$ cat src/rtl/wide_add_sequencer.sv
// rtl/wide_add_sequencer.sv - multi-cycle wide adder sequencing one 8-bit carry-select slice (optional WIDE_ADD_OVF_EN adds ovf)
module wide_add_sequencer #(
    parameter int WIDTH = 32
) (
    input  logic             clk,
    input  logic             rst,
    input  logic             in_valid,
    output logic             in_ready,
    input  logic [WIDTH-1:0] a,
    input  logic [WIDTH-1:0] b,
    input  logic             cin,
    output logic             out_valid,
    input  logic             out_ready,
    output logic [WIDTH-1:0] sum,
    output logic             cout
`ifdef WIDE_ADD_OVF_EN
    ,
    output logic             ovf
`endif
);

    localparam int N   = WIDTH / 8;
    localparam int K_W = (N > 1) ? $clog2(N) : 1;

    typedef enum logic [1:0] {
        IDLE = 2'd0,
        RUN  = 2'd1,
        DONE = 2'd2
    } state_t;

    state_t           state_q, state_d;
    logic [K_W-1:0]   k_q, k_d;
    // Operand registers shift right one byte per RUN cycle so the slice
    // always reads bits [7:0]; sum fills in from the top the same way.
    logic [WIDTH-1:0] a_q, a_d;
    logic [WIDTH-1:0] b_q, b_d;
    logic [WIDTH-1:0] sum_q, sum_d;
    logic             carry_q, carry_d;
    logic             cout_q, cout_d;
`ifdef WIDE_ADD_OVF_EN
    logic             ovf_q, ovf_d;
`endif

    logic [4:0] lo_nib;
    logic [4:0] hi_nib0;
    logic [4:0] hi_nib1;
    logic [7:0] slice_sum;
    logic       slice_cout;
    logic       last_slice;

    // Carry-select slice: ripple low nibble, high nibble precomputed for both carries.
    always_comb begin
        lo_nib     = {1'b0, a_q[3:0]} + {1'b0, b_q[3:0]} + {4'b0000, carry_q};
        hi_nib0    = {1'b0, a_q[7:4]} + {1'b0, b_q[7:4]};
        hi_nib1    = {1'b0, a_q[7:4]} + {1'b0, b_q[7:4]} + 5'd1;
        slice_sum  = {(lo_nib[4] ? hi_nib1[3:0] : hi_nib0[3:0]), lo_nib[3:0]};
        slice_cout = lo_nib[4] ? hi_nib1[4] : hi_nib0[4];
        last_slice = (k_q == K_W'(N - 1));
    end

    // Next-state and datapath update; everything holds unless a branch changes it.
    always_comb begin
        state_d = state_q;
        k_d     = k_q;
        a_d     = a_q;
        b_d     = b_q;
        sum_d   = sum_q;
        carry_d = carry_q;
        cout_d  = cout_q;
`ifdef WIDE_ADD_OVF_EN
        ovf_d   = ovf_q;
`endif
        case (state_q)
            IDLE: begin
                if (in_valid) begin
                    a_d     = a;
                    b_d     = b;
                    carry_d = cin;
                    k_d     = '0;
                    state_d = RUN;
                end
            end
            RUN: begin
                a_d     = a_q >> 8;
                b_d     = b_q >> 8;
                sum_d   = (sum_q >> 8) | (WIDTH'(slice_sum) << (WIDTH - 8));
                carry_d = slice_cout;
                k_d     = k_q + K_W'(1);
                if (last_slice) begin
                    k_d     = '0;
                    cout_d  = slice_cout;
`ifdef WIDE_ADD_OVF_EN
                    // Carry into the MSB is recovered as a7 ^ b7 ^ s7.
                    ovf_d   = a_q[7] ^ b_q[7] ^ slice_sum[7] ^ slice_cout;
`endif
                    state_d = DONE;
                end
            end
            DONE: begin
                if (out_ready) begin
                    state_d = IDLE;
                end
            end
            default: state_d = IDLE;
        endcase
    end

    // State and datapath registers with asynchronous reset.
    always_ff @(posedge clk or posedge rst) begin
        if (rst) begin
            state_q <= IDLE;
            k_q     <= '0;
            a_q     <= '0;
            b_q     <= '0;
            sum_q   <= '0;
            carry_q <= 1'b0;
            cout_q  <= 1'b0;
`ifdef WIDE_ADD_OVF_EN
            ovf_q   <= 1'b0;
`endif
        end else begin
            state_q <= state_d;
            k_q     <= k_d;
            a_q     <= a_d;
            b_q     <= b_d;
            sum_q   <= sum_d;
            carry_q <= carry_d;
            cout_q  <= cout_d;
`ifdef WIDE_ADD_OVF_EN
            ovf_q   <= ovf_d;
`endif
        end
    end

    assign in_ready  = (state_q == IDLE);
    assign out_valid = (state_q == DONE);
    assign sum       = sum_q;
    assign cout      = cout_q;
`ifdef WIDE_ADD_OVF_EN
    assign ovf       = ovf_q;
`endif

endmodule

$ cat config.mk
export PLATFORM = asap7
export DESIGN_NAME = wide_add_sequencer
export DESIGN_NICKNAME = d
export VERILOG_FILES = /design/src/rtl/wide_add_sequencer.sv
export SDC_FILE = /design/constraint.sdc
export NUM_CORES = 1
export LEC_CHECK = 0
export BUFFER_PORTS_ARGS = -buffer_cell BUFx4_ASAP7_75t_R
export CORE_MARGIN = 2
export CORE_UTILIZATION = 49
export CORNER = TC
export DETAILED_ROUTE_END_ITERATION = 10
export GPL_TIMING_DRIVEN = 0
export PLACE_DENSITY = 0.83
export RECOVER_POWER = 100
export SLEW_MARGIN = 20
export SYNTH_ARGS = -nofsm -noshare
export SYNTH_HDL_FRONTEND = slang
export SYNTH_SLANG_ARGS = --single-unit
$ cat constraint.sdc
# times in ps, capacitances in fF
create_clock -name clk -period 360 [get_ports clk]
set_input_delay 54 -clock clk [delete_from_list [all_inputs] [get_ports clk]]
set_output_delay 54 -clock clk [all_outputs]
set_load 5 [all_outputs]
$ cat asap7_excerpts/config.mk
# From asap7/config.mk (excerpt)
# The design's config.mk overrides what is set with ?=.
export DONT_USE_CELLS          = *x1p*_ASAP7* *xp*_ASAP7*
export DONT_USE_CELLS          += SDF* ICG*
export IO_PLACER_H             ?= M4
export IO_PLACER_V             ?= M5
export MIN_ROUTING_LAYER       ?= M2
export MIN_CLK_ROUTING_LAYER   ?= M4
export MAX_ROUTING_LAYER       ?= M7
$ cat asap7_excerpts/tech.lef
# From asap7/lef/asap7_tech_1x_201209.lef (excerpt)
LAYER M2
  TYPE ROUTING ;
  DIRECTION HORIZONTAL ;
  WIDTH 0.018 ;
  PITCH 0.045 0.036 ;
END M2
LAYER M3
  TYPE ROUTING ;
  DIRECTION VERTICAL ;
  PITCH 0.036 ;
  WIDTH 0.018 ;
END M3
LAYER M4
  TYPE ROUTING ;
  DIRECTION HORIZONTAL ;
  PITCH 0.048 ;
  WIDTH 0.024 ;
END M4
LAYER M5
  TYPE ROUTING ;
  DIRECTION VERTICAL ;
  PITCH 0.048 ;
  WIDTH 0.024 ;
END M5
LAYER M6
  TYPE ROUTING ;
  DIRECTION HORIZONTAL ;
  PITCH 0.064 ;
  WIDTH 0.032 ;
END M6
LAYER M7
  TYPE ROUTING ;
  DIRECTION VERTICAL ;
  PITCH 0.064 ;
  WIDTH 0.032 ;
  TYPE ROUTING ;
  DIRECTION VERTICAL ;
END M7
# From asap7/lef/asap7sc7p5t_28_R_1x_220121a.lef (excerpt)
SITE asap7sc7p5t
  CLASS CORE ;
  SIZE 0.054 BY 0.270 ;
END asap7sc7p5t
$ cat asap7_excerpts/setRC.tcl
# From asap7/setRC.tcl (excerpt)
# kohm/um and fF/um, for estimates until the routed wires are extracted.
set_layer_rc -layer M2 -resistance 4.62311E-02 -capacitance 1.84542E-01
set_layer_rc -layer M3 -resistance 3.63251E-02 -capacitance 1.53955E-01
set_layer_rc -layer M4 -resistance 2.03083E-02 -capacitance 1.89434E-01
set_layer_rc -layer M5 -resistance 1.93005E-02 -capacitance 1.71593E-01
set_layer_rc -layer M6 -resistance 1.18619E-02 -capacitance 1.76146E-01
set_layer_rc -layer M7 -resistance 1.25311E-02 -capacitance 1.47030E-01
set_wire_rc -signal -resistance 3.23151E-02 -capacitance 1.73323E-01
set_wire_rc -clock -resistance 5.13971E-02 -capacitance 1.44549E-01
$ cat asap7_excerpts/cells.lib
/* Parts of the Liberty data used for synthesis and timing (excerpt, values as in the source). It
   holds, for a selection of cell families, the type with the most total area after synthesis (run
   1). Some cells of the worst setup path after synthesis (run 1) are included. Some of that path's
   arcs have their delay table, in full. Of an arc's conditions, only those that set its delay on
   the path are kept. All files have the units and conditions of the first. Other cells, attributes
   and tables are omitted. */
/* asap7/lib/NLDM/asap7sc7p5t_AO_RVT_TT_nldm_211120.lib.gz */
library (asap7sc7p5t_AO_RVT_TT_nldm_211120) {
  delay_model : table_lookup;
  capacitive_load_unit (1,ff);
  leakage_power_unit : "1pW";
  time_unit : "1ps";
  voltage_unit : "1V";
  nom_temperature : 25;
  nom_voltage : 0.7;
  operating_conditions (PVT_0P7V_25C) {
    process : 1;
    temperature : 25;
    voltage : 0.7;
  }
  lu_table_template (delay_template_7x7_x1) {
    variable_1 : input_net_transition;
    variable_2 : total_output_net_capacitance;
  }
  cell (AOI21x1_ASAP7_75t_R) {
    area : 0.11664;
    leakage_power () {
      value : 126.959;
    }
    pin (Y) {
      direction : output;
      function : "(!A1 * !B) + (!A2 * !B)";
    }
    pin (A1) {
      direction : input;
      capacitance : 1.11252;
      rise_capacitance : 1.09883;
      fall_capacitance : 1.11252;
    }
    pin (A2) {
      direction : input;
      capacitance : 0.963289;
      rise_capacitance : 0.963289;
      fall_capacitance : 0.962465;
    }
    pin (B) {
      direction : input;
      capacitance : 1.13437;
      rise_capacitance : 1.13437;
      fall_capacitance : 1.1324;
    }
  }
  cell (AOI22x1_ASAP7_75t_R) {
    area : 0.1458;
    pin (Y) {
      direction : output;
      function : "(!A1 * !B1) + (!A1 * !B2) + (!A2 * !B1) + (!A2 * !B2)";
      timing () {
        related_pin : "B1";
        timing_sense : negative_unate;
        timing_type : combinational;
        when : "(!A1 * !A2 * B2)";
        cell_fall (delay_template_7x7_x1) {
          index_1 ("5, 10, 20, 40, 80, 160, 320");
          index_2 ("0.72, 1.44, 2.88, 5.76, 11.52, 23.04, 46.08");
          values ( \
            "9.24024, 11.3362, 15.4846, 23.7127, 40.0967, 72.8147, 138.218", \
            "10.4471, 12.5551, 16.708, 24.95, 41.3451, 74.0582, 139.462", \
            "12.573, 14.8479, 19.1401, 27.3191, 43.7965, 76.4575, 141.815", \
            "15.7665, 18.4897, 23.4304, 32.2219, 48.6269, 81.3358, 146.739", \
            "20.3931, 23.8325, 29.8177, 40.2152, 58.1718, 90.6907, 156.306", \
            "26.1537, 30.9072, 38.8386, 52.1402, 73.8009, 110.175, 175.964", \
            "33.3641, 39.5963, 50.5471, 68.2099, 96.2435, 140.078, 214.478" \
          );
        }
      }
    }
    pin (A1) {
      direction : input;
      capacitance : 1.07125;
      rise_capacitance : 1.07125;
      fall_capacitance : 1.05369;
    }
    pin (A2) {
      direction : input;
      capacitance : 1.20547;
      rise_capacitance : 1.20541;
      fall_capacitance : 1.20547;
    }
    pin (B1) {
      direction : input;
      capacitance : 0.977455;
      rise_capacitance : 0.977455;
      fall_capacitance : 0.976512;
    }
    pin (B2) {
      direction : input;
      capacitance : 1.12135;
      rise_capacitance : 1.10734;
      fall_capacitance : 1.12135;
    }
  }
}
/* asap7/lib/NLDM/asap7sc7p5t_INVBUF_RVT_TT_nldm_220122.lib.gz */
library (asap7sc7p5t_INVBUF_RVT_TT_nldm_211120) {
  cell (INVx1_ASAP7_75t_R) {
    area : 0.04374;
    leakage_power () {
      value : 51.1588;
    }
    pin (Y) {
      direction : output;
      function : "!A";
    }
    pin (A) {
      direction : input;
      capacitance : 0.619928;
      rise_capacitance : 0.619928;
      fall_capacitance : 0.619647;
    }
  }
}
/* asap7/lib/NLDM/asap7sc7p5t_OA_RVT_TT_nldm_211120.lib.gz */
library (asap7sc7p5t_OA_RVT_TT_nldm_211120) {
  cell (OA211x2_ASAP7_75t_R) {
    area : 0.11664;
    leakage_power () {
      value : 158.446;
    }
    pin (Y) {
      direction : output;
      function : "(A1 * B * C) + (A2 * B * C)";
    }
    pin (A1) {
      direction : input;
      capacitance : 0.488092;
      rise_capacitance : 0.483123;
      fall_capacitance : 0.488092;
    }
    pin (A2) {
      direction : input;
      capacitance : 0.516908;
      rise_capacitance : 0.516651;
      fall_capacitance : 0.516908;
    }
    pin (B) {
      direction : input;
      capacitance : 0.393812;
      rise_capacitance : 0.393812;
      fall_capacitance : 0.387549;
    }
    pin (C) {
      direction : input;
      capacitance : 0.404454;
      rise_capacitance : 0.404454;
      fall_capacitance : 0.395856;
    }
  }
}
/* asap7/lib/NLDM/asap7sc7p5t_SEQ_RVT_TT_nldm_220123.lib */
library (asap7sc7p5t_SEQ_RVT_TT_nldm_220123) {
  lu_table_template (delay_template_7x7) {
    variable_1 : input_net_transition;
    variable_2 : total_output_net_capacitance;
  }
  cell (DFFASRHQNx1_ASAP7_75t_R) {
    area : 0.37908;
    leakage_power () {
      value : 288.555;
    }
    pin (QN) {
      direction : output;
      function : "IQN";
      timing () {
        related_pin : "CLK";
        timing_sense : non_unate;
        timing_type : rising_edge;
        cell_rise (delay_template_7x7) {
          index_1 ("5, 10, 20, 40, 80, 160, 320");
          index_2 ("0.72, 1.44, 2.88, 5.76, 11.52, 23.04, 46.08");
          values ( \
            "51.286, 56.4726, 65.0016, 79.1087, 103.387, 149.391, 240.437", \
            "53.0107, 58.1956, 66.7304, 80.8384, 105.117, 151.12, 242.151", \
            "56.3661, 61.5683, 70.0939, 84.197, 108.496, 154.343, 245.679", \
            "61.9452, 67.1315, 75.668, 89.7751, 114.05, 160.054, 251.087", \
            "69.8395, 75.034, 83.5705, 97.6775, 121.97, 167.944, 259.157", \
            "80.5917, 85.7686, 94.3048, 108.414, 132.658, 178.637, 269.669", \
            "94.6007, 99.7828, 108.309, 122.414, 146.703, 192.672, 283.54" \
          );
        }
      }
    }
    pin (CLK) {
      direction : input;
      capacitance : 0.462899;
      rise_capacitance : 0.462899;
      fall_capacitance : 0.461096;
    }
    pin (D) {
      direction : input;
      capacitance : 0.561679;
      rise_capacitance : 0.561679;
      fall_capacitance : 0.558755;
    }
    pin (RESETN) {
      direction : input;
      capacitance : 0.73979;
      rise_capacitance : 0.73979;
      fall_capacitance : 0.737324;
    }
    pin (SETN) {
      direction : input;
      capacitance : 1.07945;
      rise_capacitance : 1.07724;
      fall_capacitance : 1.07945;
    }
    ff (IQN,IQNN) {
      clear : "!SETN";
      clocked_on : "CLK";
      next_state : "!D";
      preset : "!RESETN";
    }
  }
}
/* asap7/lib/NLDM/asap7sc7p5t_SIMPLE_RVT_TT_nldm_211120.lib.gz */
library (asap7sc7p5t_SIMPLE_RVT_TT_nldm_211120) {
  cell (NAND2x1_ASAP7_75t_R) {
    area : 0.08748;
    leakage_power () {
      value : 91.2355;
    }
    pin (Y) {
      direction : output;
      function : "(!A) + (!B)";
    }
    pin (A) {
      direction : input;
      capacitance : 0.990183;
      rise_capacitance : 0.990183;
      fall_capacitance : 0.953971;
    }
    pin (B) {
      direction : input;
      capacitance : 0.990331;
      rise_capacitance : 0.988843;
      fall_capacitance : 0.990331;
    }
  }
}
# Yosys cells after proc, flatten, opt, wreduce, memory -nomap -nowiden
# Index checks and enable logic that the tools add are counted.
# W data, S select, Z words.
[op_classes] add_sub_neg=5 eq_ne=6 mux=15 n_bitwise=1 n_reduce_logical=5
[op_table] operator="$pmux W32 S2" n=2
[op_table] operator="$mux W32" n=2
[op_table] operator="$or A24 B32 Y32" n=1
[op_table] operator="$add A4 B4 Y5" n=2
[op_table] operator="$mux W2" n=5
[op_table] operator="$pmux W2 S3" n=1
[op_table] operator="$add A5 B1 Y5" n=1
[op_table] operator="$add A5 B1 Y5 const B" n=1
[op_table] operator="$eq A2 B2 Y1 const B" n=2
[op_table] operator="$mux W4" n=1
[op_table] operator="$ne A2 B2 Y1 const B" n=2
[op_table] operator="$pmux W2 S2" n=1
[op_table] operator="$reduce_and A2 Y1" n=2
[op_table] operator="$reduce_and A3 Y1" n=1
[op_table] operator="$add A2 B1 Y2 const B" n=1
[op_table] operator="$eq A2 B1 Y1 const B" n=1
[op_table] operator="$logic_not A2 Y1" n=1
[op_table] operator="$mux W1" n=2
[op_table] operator="$ne A2 B1 Y1 const B" n=1
[op_table] operator="$pmux W1 S2" n=1
[op_table] operator="$reduce_bool A2 Y1" n=1
[word_totals] regBits=102 inputBits=69 out_inout_bits=35 word_cells=39

# Longest topological paths before layout
# Gate-level depths: netlist (run 1).
[depth] ltp_word=4 depth_mapped=11 mapped_depth_nobuf=11

# Worst setup path before layout (run 1)
# OpenSTA, ideal clock, no wires.
[synth_path] path_type="reg-to-reg" from="reg b_q[0]" to="reg sum_q[29], in the netlist sum[29]" setup_time_ps=19.7 t_arrival_ps=297.7 required_time_ps=340.3 slack_ps=42.6 path_stages_with_launch=12 path_buffers=0 synth_period_minus_slack_ps=317.4 path_cell_list="DFFASRHQNx1 > INVx1 > FAx1 > INVx1 > FAx1 > AO21x1 > AOI22x1 > INVx1 > FAx1 > XOR2x2 > AND2x2 > AO21x1"
[synth_via] elab_chain_len=4
[synth_rtl] item="start: declaration" line_no="36" rtl="logic [WIDTH-1:0] b_q, b_d;"
[synth_rtl] item="start signal: assignment" line_no="114" rtl="b_q <= '0;"
[synth_rtl] item="start signal: assignment" line_no="125" rtl="b_q <= b_d;"
[synth_rtl] item="$add A4 B4 Y5" line_no="53" rtl="lo_nib = {1'b0, a_q[3:0]} + {1'b0, b_q[3:0]} + {4'b0000, carry_q};"
[synth_rtl] item="$add A5 B1 Y5" line_no="53"
[synth_rtl] item="$mux W4" line_no="56" rtl="slice_sum = {(lo_nib[4] ? hi_nib1[3:0] : hi_nib0[3:0]), lo_nib[3:0]};"
[synth_rtl] item="$or A24 B32 Y32" line_no="86" rtl="sum_d = (sum_q >> 8) | (WIDTH'(slice_sum) << (WIDTH - 8));"
[synth_rtl] item="end signal: assignment" line_no="126" rtl="sum_q <= sum_d;"
[synth_rtl] item="end: declaration" line_no="37" rtl="logic [WIDTH-1:0] sum_q, sum_d;"
# Every way passes these cells.
# A chain may end at the register's enable or synchronous reset.

# Worst setup path after layout (run 1)
[layout_path] from="reg a_q[4]" to="reg carry_q"
[layout_via] elab_chain_len=4
[layout_rtl] item="start: declaration" line_no="35" rtl="logic [WIDTH-1:0] a_q, a_d;"
[layout_rtl] item="start signal: assignment" line_no="113" rtl="a_q <= '0;"
[layout_rtl] item="start signal: assignment" line_no="124" rtl="a_q <= a_d;"
[layout_rtl] item="$add A4 B4 Y5 *" line_no="54, 55"
[layout_rtl] item="$add A5 B1 Y5" line_no="55" rtl="hi_nib1 = {1'b0, a_q[7:4]} + {1'b0, b_q[7:4]} + 5'd1;"
[layout_rtl] item="$mux W1 *" line_no="57" rtl="slice_cout = lo_nib[4] ? hi_nib1[4] : hi_nib0[4];"
[layout_rtl] item="$pmux W1 S2 *" line_no="73" rtl="case (state_q)"
[layout_rtl] item="end signal: assignment" line_no="127" rtl="carry_q <= carry_d;"
[layout_rtl] item="end: declaration" line_no="38" rtl="logic carry_q, carry_d;"
# Every way passes the cells marked *; elsewhere a longest branch is shown, timed or not.

# The excerpt's cells in the synthesized netlist (run 1)
[synth_cell_usage] lib_cell="DFFASRHQNx1" n=102 area_um2=38.666
[synth_cell_usage] lib_cell="OA211x2" n=50 area_um2=5.832
[synth_cell_usage] lib_cell="AOI21x1" n=47 area_um2=5.482
[synth_cell_usage] lib_cell="NAND2x1" n=52 area_um2=4.549
[synth_cell_usage] lib_cell="INVx1" n=65 area_um2=2.843
[synth_cell_usage] lib_cell="AOI22x1" n=1 area_um2=0.146
[synth_cell_usage] lib_cell="other types (26)" n=159 area_um2=16.548
[synth_cell_usage] lib_cell="all cells" n=476 area_um2=74.066

# Cell delays on the worst setup path before layout (run 1)
# OpenSTA, ideal clock, no wires.
[synth_path_start] path_type="reg-to-reg" launch_clk_at_ps=0.0
[synth_path_arcs] lib_cell="DFFASRHQNx1" pins="CLK->QN" edges="rise->rise" in_slew_ps=0.0 output_load_fF=1.72 arc_delay_ps=56.4
[synth_path_arcs] lib_cell="INVx1" pins="A->Y" edges="rise->fall" in_slew_ps=28.8 output_load_fF=2.00 arc_delay_ps=17.6
[synth_path_arcs] lib_cell="FAx1" pins="B->CON" edges="fall->rise" in_slew_ps=19.9 output_load_fF=0.62 arc_delay_ps=24.3
[synth_path_arcs] lib_cell="INVx1" pins="A->Y" edges="rise->fall" in_slew_ps=33.8 output_load_fF=1.49 arc_delay_ps=16.7
[synth_path_arcs] lib_cell="FAx1" pins="CI->CON" edges="fall->rise" in_slew_ps=18.2 output_load_fF=2.06 arc_delay_ps=33.3
[synth_path_arcs] lib_cell="AO21x1" pins="B->Y" edges="rise->rise" in_slew_ps=55.7 output_load_fF=0.98 arc_delay_ps=26.0
[synth_path_arcs] lib_cell="AOI22x1" pins="B1->Y" edges="rise->fall" in_slew_ps=14.2 output_load_fF=1.75 arc_delay_ps=14.4
[synth_path_arcs] lib_cell="INVx1" pins="A->Y" edges="fall->rise" in_slew_ps=26.4 output_load_fF=1.49 arc_delay_ps=17.2
[synth_path_arcs] lib_cell="FAx1" pins="CI->CON" edges="rise->fall" in_slew_ps=20.0 output_load_fF=0.92 arc_delay_ps=20.1
[synth_path_arcs] lib_cell="XOR2x2" pins="A->Y" edges="fall->rise" in_slew_ps=35.5 output_load_fF=0.53 arc_delay_ps=38.7
[synth_path_arcs] lib_cell="AND2x2" pins="B->Y" edges="rise->rise" in_slew_ps=9.4 output_load_fF=0.56 arc_delay_ps=18.7
[synth_path_arcs] lib_cell="AO21x1" pins="B->Y" edges="rise->rise" in_slew_ps=8.7 output_load_fF=0.56 arc_delay_ps=14.4
[synth_capture] t_arrival_ps=297.7 required_time_ps=340.3 slack_ps=42.6

==> flow_metrics.py, run 1 <==
metrics = {
    "place": {
        "hpwl_um": 1290,
        "place_congestion": 0.553,
        "dp_slack_ps": 21.4,
        "place_inst": 769,
        "port-buffer-count": 102,
    },
    "power_and_ir_drop": {
        "p_clk_share_pct": 8.5,
        "p_sw_mw": 0.891,
        "total_power_mw": 2.19,
        "sequentialPowerShare_pct": 31.9,
        "powerDensity_nw_per_um2": 23500,
        "power.leakage_nw": 59.1,
        "switching_share_pct": 40.8,
        "power.internal_mw": 1.30,
        "p_comb_share_pct": 59.6,
        "ir_drop_v": 0.00603,
    },
    "global_route": {
        "use_m4_pct": 3.53,
        "grt_pass1_vias": 4987,
        "m3_usage_pct": 14.7,
        "grt.busiest_layer": "M2",
        "grt_overflow": 0,
        "grt_use_total_pct": 7.33,
        "grt_max_degree": 42,
        "grt_pass1_wl_um": 2510,
        "grt_use_m2_pct": 15.1,
    },
    "setup_path": {
        "start_kind": "register",
        "worstPathMaxFanout": 5,
        "crit_family": "flip-flops",
        "crit_slowest_cell": "DFFASRHQNx1",
        "reg2reg_depth": 7,
        "crit_path_max_incr_delay_ps": 89,
        "critPathBufInv": 0,
        "worstPathArrival_ps": 391,
        "cp-end-kind": "register",
        "criticalPathCategory": "register to register",
        "cp.depth": 7,
        "crit_chain": "NOR2x1 -> FAx1 -> XOR2x1 -> XNOR2x1 -> AND4x2 -> AO21x1 -> OA211x2",
        "cp.required_ps": 409,
    },
    "sta": {
        "setup_tns_ps": 0,
        "setup_viol": 0,
        "period_share_pct": 95.0,
        "rsz0062_at_grt": "false",
        "tightest_slew_ps": 226,
        "fin_ws_ps": 17.9,
        "finClkSkew_ps": 4.99,
        "finalHoldViolCount": 0,
        "fmax_ghz": 2.92,
        "maxSlewViolCount": 0,
        "finalCriticalPeriod_ps": 342,
        "max_slew_margin_pct": 29.5,
    },
    "layout": {
        "final_cell_mix": "BUFx4 (111), DFFASRHQNx1 (102), TIEHIx1 (102), INVx1 (66), NAND2x1 (53)",
        "syn_to_final_growth_pct": 25.8,
        "num_antenna_cells": 0,
        "multi_input_area_um2": 29.6,
        "layoutNonFillerInstCount": 785,
        "fill_cells": 733,
        "nets": 767,
        "regArea_um2": 38.7,
        "drive_gt1_share_pct": 36.7,
        "final_common_cell": "BUFx4",
        "final_util_pct": 64.3,
    },
    "detailed_routing": {
        "vias": 5196,
        "dr_wl_m4_um": 191,
        "wl_m3_um": 781,
        "drtPass1Iterations": 4,
        "wire_per_inst_um": 2.00,
        "drcViolationCount": 0,
        "drtIter0Drc": 138,
        "drt-m2-wl_um": 528,
        "ant_nets": 0,
        "wl_um": 1570,
        "vias_per_cell": 6.62,
    },
    "cts": {
        "cts-htree-levels": 3,
        "cts_buffers": 9,
        "cts_sinks": 102,
        "clockRootBuffer": "BUFx4",
        "clk_latency_ps": 66,
        "cts.reportedPaths.clkPinSlew_ps": 29,
        "cts_tree": "built",
        "cts_buffer_depth": 2,
        "postCtsSetupRepairBufs": 0,
    },
    "floorplanning": {
        "rows": 44,
        "die_width_um": 16.3,
        "die_h_um": 16.3,
        "dieArea_um2": 265,
        "start_util_pct": 51.1,
        "pin_count": 104,
        "fp.coreArea_um2": 145,
    },
    "run_status": {
        "status": "complete, no violations",
    },
    "min_path": {
        "hold_class": "primary input to register",
        "min_path_cells": 2,
    },
    "synthesis": {
        "ys_seq_area_share_pct": 52.2,
        "ys_warn_count": 1,
        "synth_top_cell_by_area": "DFFASRHQNx1",
        "synth.cell_area_um2": 74.1,
        "syn_inst": 476,
        "synth.avg_cell_area_um2": 0.156,
        "ys_ff_latch": 102,
        "synth_top_area_share_pct": 52.2,
        "yosys.cell_types.count": 32,
        "synthTopCellsByArea": "DFFASRHQNx1 (52%), OA211x2 (7.9%), AOI21x1 (7.4%)",
    },
    "flow_run": {
        "maxCapViolations": 0,
    },
}
## cell usage after synthesis, drive strengths merged
cell and count:
AO22 2, XNOR2 5, AND2 6, OR2 1
AOI21 47, INV 66, AO21 9, FA 5
OA21 32, AOI211 1, BUF 35, AND4 1
NOR2 1, OA211 50, MAJ 2, NAND2 53
AO32 17, TIEHI 1, AOI22 1, OAI21 1
OA22 1, DFFASRHQN 102, OA222 1, AND3 2
OR3 28, XOR2 6
## worst paths after layout
kind,startpoint,endpoint,slack (ps)
max,a_q[4],carry_q,18
min,b[24],b_q[24],15
max reg2reg,a_q[4],carry_q,18
min reg2reg,a_q[21],a_q[21],55
max in group asynchronous,rst,b_q[26],131
min in group asynchronous,rst,a_q[11],64
## registers in the layout, indices dropped and copies added (netlist names)
signal / cells
b_q: 32
sum: 32
cout: 1
k_q: 2
carry_q: 1
a_q: 32
state_q: 2
## cell families (layout without fill, tap and decap cells)
logic type	after synthesis	in the layout	share of synthesized area [%]
other cells	1	102	0.0591
simple gates	92	92	11.0
buf+inv	101	221	7.76
flops	102	102	52.2
fa+ha+maj	7	7	1.73
xor+xnor	11	11	2.46
compound gates	162	162	24.8
## layout make-up
class,instances,share of cell area (%)
plain buffers,35,2.91
clock buffers,13,1.66
clock inverters,2,0.188
inverters,66,3.10
multi-input cells,272,31.7
flip-flops and latches,102,41.5
well taps,88,2.75
tie cells,102,4.79
repair buffers,105,11.4
## repair_timing
item,CTS,global route
gates resized for setup,0,0
hold buffers,0,1
endpoints found under the hold margin,0,2
setup endpoints to repair,0,0
## through the flow
step	cell area, um2	hold WS (ps)
after floorplan	78.5	55.1
after global placement	91.5	57.0
after detailed placement	92.3	57.6
after CTS	94.0	2.40
after global routing	93.2	9.31
final	93.2	14.7
## power by group through the flow
stage / Combinational, mW / Clock, mW / Sequential (mW)
5_1_grt: 1.37 / 0.198 / 0.707
4_1_cts: 1.32 / 0.189 / 0.698
3_3_place_gp: 1.29 / 0 / 0.708
6_report: 1.30 / 0.187 / 0.697
3_5_place_dp: 1.32 / 0 / 0.710
2_1_floorplan: 1.09 / 0 / 0.693
## routing by layer
| metal | vias to the layer above | share of wire [%] |
|---|---|---|
| M1 | 1932 | - |
| M7 | - | 0 |
| M2 | 2859 | 34 |
| M4 | 59 | 12 |
| M5 | 0 | 4.3 |
| M6 | 0 | 0 |
| M3 | 346 | 50 |
Note: power is estimated with default switching activity, not from simulation.
==> run 2, diff against run 1 <==
Settings changed: CTS_BUF_LIST from default to BUFx4_ASAP7_75t_R BUFx8_ASAP7_75t_R BUFx16f_ASAP7_75t_R.
==> run 2 against run 1 <==
Global-route usage about the same; register-to-register slack about the same; sequential share of layout area grew 0.052 points; highest routed layer unchanged; power is 0.35% lower; sequential cell count did not move; maximum frequency rose by 0.12%; worst hold slack got worse by 0.45 ps; non-clock buffer count unchanged; cell area is 0.13% lower; routed wire length up 0.51%; die area unchanged.
==> flow_metrics.py, run 2 (same netlist as run 1, synthesis figures left out) <==
metrics = {
    "layout": {
        "num_antenna_cells": 0,
        "nets": 767,
        "drive_gt1_share_pct": 36.7,
        "fill_cells": 733,
        "multi_input_area_um2": 29.6,
        "final_cell_mix": "BUFx4 (112), DFFASRHQNx1 (102), TIEHIx1 (102), INVx1 (66), NAND2x1 (53)",
        "final_util_pct": 64.2,
        "regArea_um2": 38.7,
        "syn_to_final_growth_pct": 25.7,
        "final_common_cell": "BUFx4",
    },
    "global_route": {
        "m3_usage_pct": 14.7,
        "use_m4_pct": 3.53,
        "grt_use_total_pct": 7.33,
        "grt_max_degree": 42,
        "grt_use_m2_pct": 15.1,
        "grt_pass1_wl_um": 2510,
        "grt_pass1_vias": 4985,
        "grt.busiest_layer": "M2",
        "grt_overflow": 0,
    },
    "setup_path": {
        "cp-end-kind": "register",
        "worstPathMaxFanout": 5,
        "start_kind": "register",
        "worstPathArrival_ps": 390,
        "cp.required_ps": 409,
        "criticalPathCategory": "register to register",
    },
    "min_path": {
        "hold_class": "primary input to register",
    },
    "place": {
        "port-buffer-count": 102,
        "hpwl_um": 1290,
        "place_congestion": 0.553,
    },
    "sta": {
        "maxSlewViolCount": 0,
        "period_share_pct": 94.9,
        "finClkSkew_ps": 4.97,
        "tightest_slew_ps": 225,
        "finalCriticalPeriod_ps": 342,
        "fmax_ghz": 2.93,
        "setup_tns_ps": 0,
        "finalHoldViolCount": 0,
        "rsz0062_at_grt": "false",
        "setup_viol": 0,
        "max_slew_margin_pct": 29.5,
    },
    "floorplanning": {
        "rows": 44,
        "start_util_pct": 51.1,
        "dieArea_um2": 265,
        "die_h_um": 16.3,
        "fp.coreArea_um2": 145,
        "pin_count": 104,
        "die_width_um": 16.3,
    },
    "power_and_ir_drop": {
        "powerDensity_nw_per_um2": 23400,
        "sequentialPowerShare_pct": 32.0,
        "p_comb_share_pct": 59.8,
        "power.internal_mw": 1.29,
        "power.leakage_nw": 58.9,
        "p_clk_share_pct": 8.2,
        "switching_share_pct": 40.9,
        "p_sw_mw": 0.892,
        "ir_drop_v": 0.00604,
    },
    "flow_run": {
        "maxCapViolations": 0,
    },
    "detailed_routing": {
        "drtPass1Iterations": 4,
        "drcViolationCount": 0,
        "wl_um": 1580,
        "drtIter0Drc": 149,
        "vias_per_cell": 6.63,
        "vias": 5202,
        "ant_nets": 0,
        "wire_per_inst_um": 2.01,
    },
    "cts": {
        "clk_latency_ps": 66,
        "postCtsSetupRepairBufs": 0,
        "cts_buffers": 9,
        "cts_tree": "built",
        "cts-htree-levels": 3,
        "cts_resized": 0,
        "cts_sinks": 102,
        "cts.reportedPaths.clkPinSlew_ps": 29,
        "cts_buffer_depth": 2,
        "clockRootBuffer": "BUFx4",
    },
    "run_status": {
        "status": "complete, no violations",
    },
}
-- run 2: changes by cell type in the layout (fill, tap and decap cells not counted) --
cell / delta
INVx2: +1
BUFx10: -1
BUFx2: -1
BUFx4: +1
-- run 2: worst paths after layout --
| path | slack, ps | from | cells after the start | endpoint |
|---|---|---|---|---|
| min in group asynchronous | 64 | rst | 3 | a_q[10] |
| max in group asynchronous | 129 | rst | 4 | b_q[26] |
| setup / recovery | 18 | a_q[4] | 7 | carry_q |
| hold / removal | 14 | b[24] | 2 | b_q[24] |
| hold reg to reg | 55 | a_q[21] | 1 | a_q[21] |
| setup reg to reg | 18 | a_q[4] | 7 | carry_q |
-- run 2: metrics by stage --
| step | instance area (um2) | power, mW | cells | worst slack [ps] | hold WS, ps |
|---|---|---|---|---|---|
| global route | 93.1 | 2.27 | 785 | 9.51 | 9.32 |
| global placement | 91.5 | 2.00 | 767 | -57.6 | 57.0 |
| floorplan | 78.5 | 1.78 | 577 | 35.0 | 55.1 |
| detailed placement | 92.3 | 2.03 | 769 | 21.4 | 57.6 |
| finish | 93.1 | 2.18 | 785 | 18.3 | 14.3 |
| CTS | 93.9 | 2.20 | 784 | 16.4 | 2.17 |
-- run 2: final cells by class --
cell class | count | share of cell area (%)
clock buffer | 12 | 1.47
tie | 102 | 4.79
timing repair buffer | 105 | 11.4
clock inverter | 3 | 0.251
multi-input combinational | 272 | 31.8
inverter | 66 | 3.10
sequential | 102 | 41.5
buffer | 35 | 2.91
tap | 88 | 2.76
-- run 2: timing repair --
action	4_1_cts	5_1_grt
setup endpoints to repair	0	0
endpoints found under the hold margin	0	2
hold buffers	0	1
-- run 2: metal layers --
| layer | share of wire (%) | wire [um] |
|---|---|---|
| M5 | 4.2 | 67 |
| M3 | 50 | 786 |
| M6 | 0 | 0 |
| M7 | 0 | 0 |
| M2 | 34 | 531 |
| M4 | 12 | 192 |
-- run 2: critical path, stage by stage, from the launching register on --
cell and delay (ps):
DFFASRHQNx1 89, NOR2x1 29, FAx1 43, XOR2x1 35, XNOR2x1 27, AND4x2 44, AO21x1 26, OA211x2 28
-- run 2: power groups by stage --
stage | Clock, mW | Combinational (mW) | Sequential (mW)
after floorplan | 0 | 1.09 | 0.693
after global placement | 0 | 1.29 | 0.708
after detailed placement | 0 | 1.32 | 0.710
after CTS | 0.180 | 1.32 | 0.698
after global routing | 0.189 | 1.37 | 0.707
final | 0.178 | 1.30 | 0.697
==> run 3, diff against run 2 <==
Settings changed: ABC_AREA from default to 1, PLACE_DENSITY 0.83 to 0.82.
==> run 3 against run 2 <==
Sequential power is 1% lower; worst hold slack lost 1.8 ps; clock power increased by 3%; global-route usage up 0.070 points; non-clock buffer count fell by 2; die area is 2.8% higher; utilization down 0.59 points; setup slack worse by 1.3 ps; cell count up 7.3%; largest power group unchanged.
==> flow_metrics.py, run 3 <==
metrics = {
    "setup_path": {
        "worstPathArrival_ps": 393,
        "start_kind": "register",
        "cp-end-kind": "register",
        "crit_chain": "INVx1 -> FAx1 -> INVx1 -> FAx1 -> AOI22x1 -> INVx1 -> OAI21x1 -> INVx1 -> FAx1 -> XOR2x2 -> AO21x1",
        "criticalPathCategory": "register to register",
        "cp.required_ps": 410,
        "worstPathMaxFanout": 4,
        "critPathMostFrequentCell": "INVx1",
        "crit_slowest_cell": "DFFASRHQNx1",
        "crit_path_max_incr_delay_ps": 59,
    },
    "synthesis": {
        "ys_warn_count": 1,
        "ys.flop_type": "DFFASRHQNx1",
        "ys_ff_latch": 102,
        "synth_top_area_share_pct": 50.4,
        "yosys.cell_types.count": 25,
        "yosys-top-cells-count": "DFFASRHQNx1 (102), NOR2x1 (74), INVx1 (73)",
        "syn_inst": 528,
        "synthTopCellsByArea": "DFFASRHQNx1 (50%), NOR2x1 (8.4%), AO21x1 (8.1%)",
        "async_flop_share_pct": 100,
        "synth.avg_cell_area_um2": 0.145,
        "synth_top_cell_by_area": "DFFASRHQNx1",
        "ys_seq_area_share_pct": 50.4,
        "synth.cell_area_um2": 76.8,
        "yosysMostFrequentCell": "DFFASRHQNx1",
    },
    "cts": {
        "clk_latency_ps": 67,
        "clockRootBuffer": "BUFx4",
        "cts.reportedPaths.clkPinSlew_ps": 30,
        "cts_buffer_depth": 2,
        "cts-htree-levels": 3,
        "cts_buffers": 9,
        "cts_resized": 0,
        "cts_sinks": 102,
        "cts_tree": "built",
    },
    "layout": {
        "finalInstanceArea_um2": 96.0,
        "nets": 821,
        "final_cell_mix": "BUFx4 (112), DFFASRHQNx1 (102), TIEHIx1 (102), INVx1 (75), NOR2x1 (75)",
        "fill_cells": 768,
        "num_antenna_cells": 0,
        "syn_to_final_growth_pct": 25.0,
        "drive_gt1_share_pct": 29.0,
        "multi_input_area_um2": 31.9,
        "final_common_cell": "BUFx4",
        "layoutNonFillerInstCount": 842,
        "regArea_um2": 38.7,
    },
    "power_and_ir_drop": {
        "ir_drop_v": 0.00647,
        "power.leakage_nw": 61.4,
        "powerDensity_nw_per_um2": 23300,
        "total_power_mw": 2.23,
    },
    "detailed_routing": {
        "drcViolationCount": 0,
        "wire_per_inst_um": 1.93,
        "vias_per_cell": 6.19,
        "drtIter0Drc": 113,
        "ant_nets": 0,
        "dr_wl_m4_um": 220,
        "wl_um": 1630,
        "vias": 5210,
        "wl_m3_um": 801,
        "drt-m2-wl_um": 540,
        "drtPass1Iterations": 4,
    },
    "sta": {
        "fmax_ghz": 2.92,
        "fin_ws_ps": 17.1,
        "setup_viol": 0,
        "finClkSkew_ps": 4.91,
        "period_share_pct": 95.3,
        "max_slew_margin_pct": 34.9,
        "maxSlewViolCount": 0,
        "finalHoldViolCount": 0,
        "finalCriticalPeriod_ps": 343,
        "tightest_slew_ps": 208,
    },
    "place": {
        "port-buffer-count": 103,
        "place_inst": 824,
        "placed_area_um2": 95.3,
        "dp_slack_ps": 12.4,
        "place_congestion": 0.587,
        "hpwl_um": 1310,
    },
    "min_path": {
        "hold_class": "primary input to register",
    },
    "floorplanning": {
        "rows": 45,
        "fp.coreArea_um2": 151,
        "die_width_um": 16.5,
        "pin_count": 104,
        "start_util_pct": 50.9,
        "die_h_um": 16.5,
        "dieArea_um2": 273,
    },
    "run_status": {
        "status": "complete, no violations",
    },
    "global_route": {
        "grt_pass1_wl_um": 2570,
        "grt_pass1_vias": 5166,
        "grt_max_degree": 46,
        "grt_overflow": 0,
        "grt_use_total_pct": 7.40,
    },
    "flow_run": {
        "maxCapViolations": 0,
    },
}
==> run 3: cell count changes after synthesis, moves of 23 or more <==
cell / before / now
NOR2x1: 1 / 74
AO21x1: 9 / 71
AND2x2: 6 / 32
OA211x2: 50 / 19
OR3x1: 28 / 0
OA21x2: 32 / 2
NAND2x1: 52 / 29
==> run 3: timing repair <==
| action | CTS | global route |
|---|---|---|
| setup buffers | 0 | 1 |
| hold endpoints to repair | 12 | 0 |
| hold buffers | 1 | 0 |
| setup endpoints to repair | 0 | 1 |
==> run 3: through the flow <==
stage          hold slack (ps)  setup TNS [ps]  util, %
6_report                  12.5               0     63.6
3_3_place_gp              57.7           -5406     62.5
5_1_grt                   7.44           -1.46     63.6
2_1_floorplan             55.9               0        -
3_5_place_dp              58.6               0     63.1
4_1_cts                   10.0               0     64.3
==> run 3: layout make-up <==
| class | count | share of cell area, % |
|---|---|---|
| inverters | 77 | 3.54 |
| flip-flops and latches | 102 | 40.3 |
| clock buffers | 11 | 1.32 |
| tie cells | 102 | 4.65 |
| clock inverters | 5 | 0.410 |
| repair buffers | 107 | 11.3 |
| plain buffers | 31 | 2.58 |
| multi-input cells | 317 | 33.2 |
| well taps | 90 | 2.73 |
==> run 3: final timing paths <==
path,startpoint,end,slack (ps),depth (start not counted)
max,b_q[0],sum[29],17,11
min,b[28],b_q[28],13,2
max reg2reg,b_q[0],sum[29],17,11
min reg2reg,b_q[17],b_q[17],56,1
max in group asynchronous,rst,sum[12],178,4
min in group asynchronous,rst,b_q[13],32,3
==> run 3: worst max-delay path: cells and delay by family, from the launching register on <==
kind	cells	cell delay (ps)
DFF	1	59
AOI/OAI and AO/OA	3	62
buffers and inverters	4	73
xor gates and xnor gates	1	40
adders and majority gates	3	91
==> run 3: metal layers <==
metal  share of wire [%]  up-vias  track usage, %
M7                     0        -               0
M6                     0        0               0
M5                   3.9        0            2.46
M4                    14       58            3.82
M3                    49      307            15.3
M2                    33     2826            14.6
M1                     -     2019               -
==> run 3: logic make-up (layout without fill, tap and decap cells) <==
logic type / count (synthesis) / after routing / synth area share, %
AOI/OAI and AO/OA: 164 / 164 / 22.3
xor gates and xnor gates: 11 / 11 / 2.34
adders and majority gates: 5 / 5 / 1.33
buffers and inverters: 108 / 231 / 7.97
DFF: 102 / 102 / 50.4
other: 1 / 102 / 0.0570
and+or+nand+nor: 137 / 137 / 15.7
==> run 3: where the power goes <==
group	internal [mW]	switching [mW]	total, mW
clock network	0.0697	0.113	0.183
registers	0.571	0.119	0.689
logic	0.606	0.756	1.36
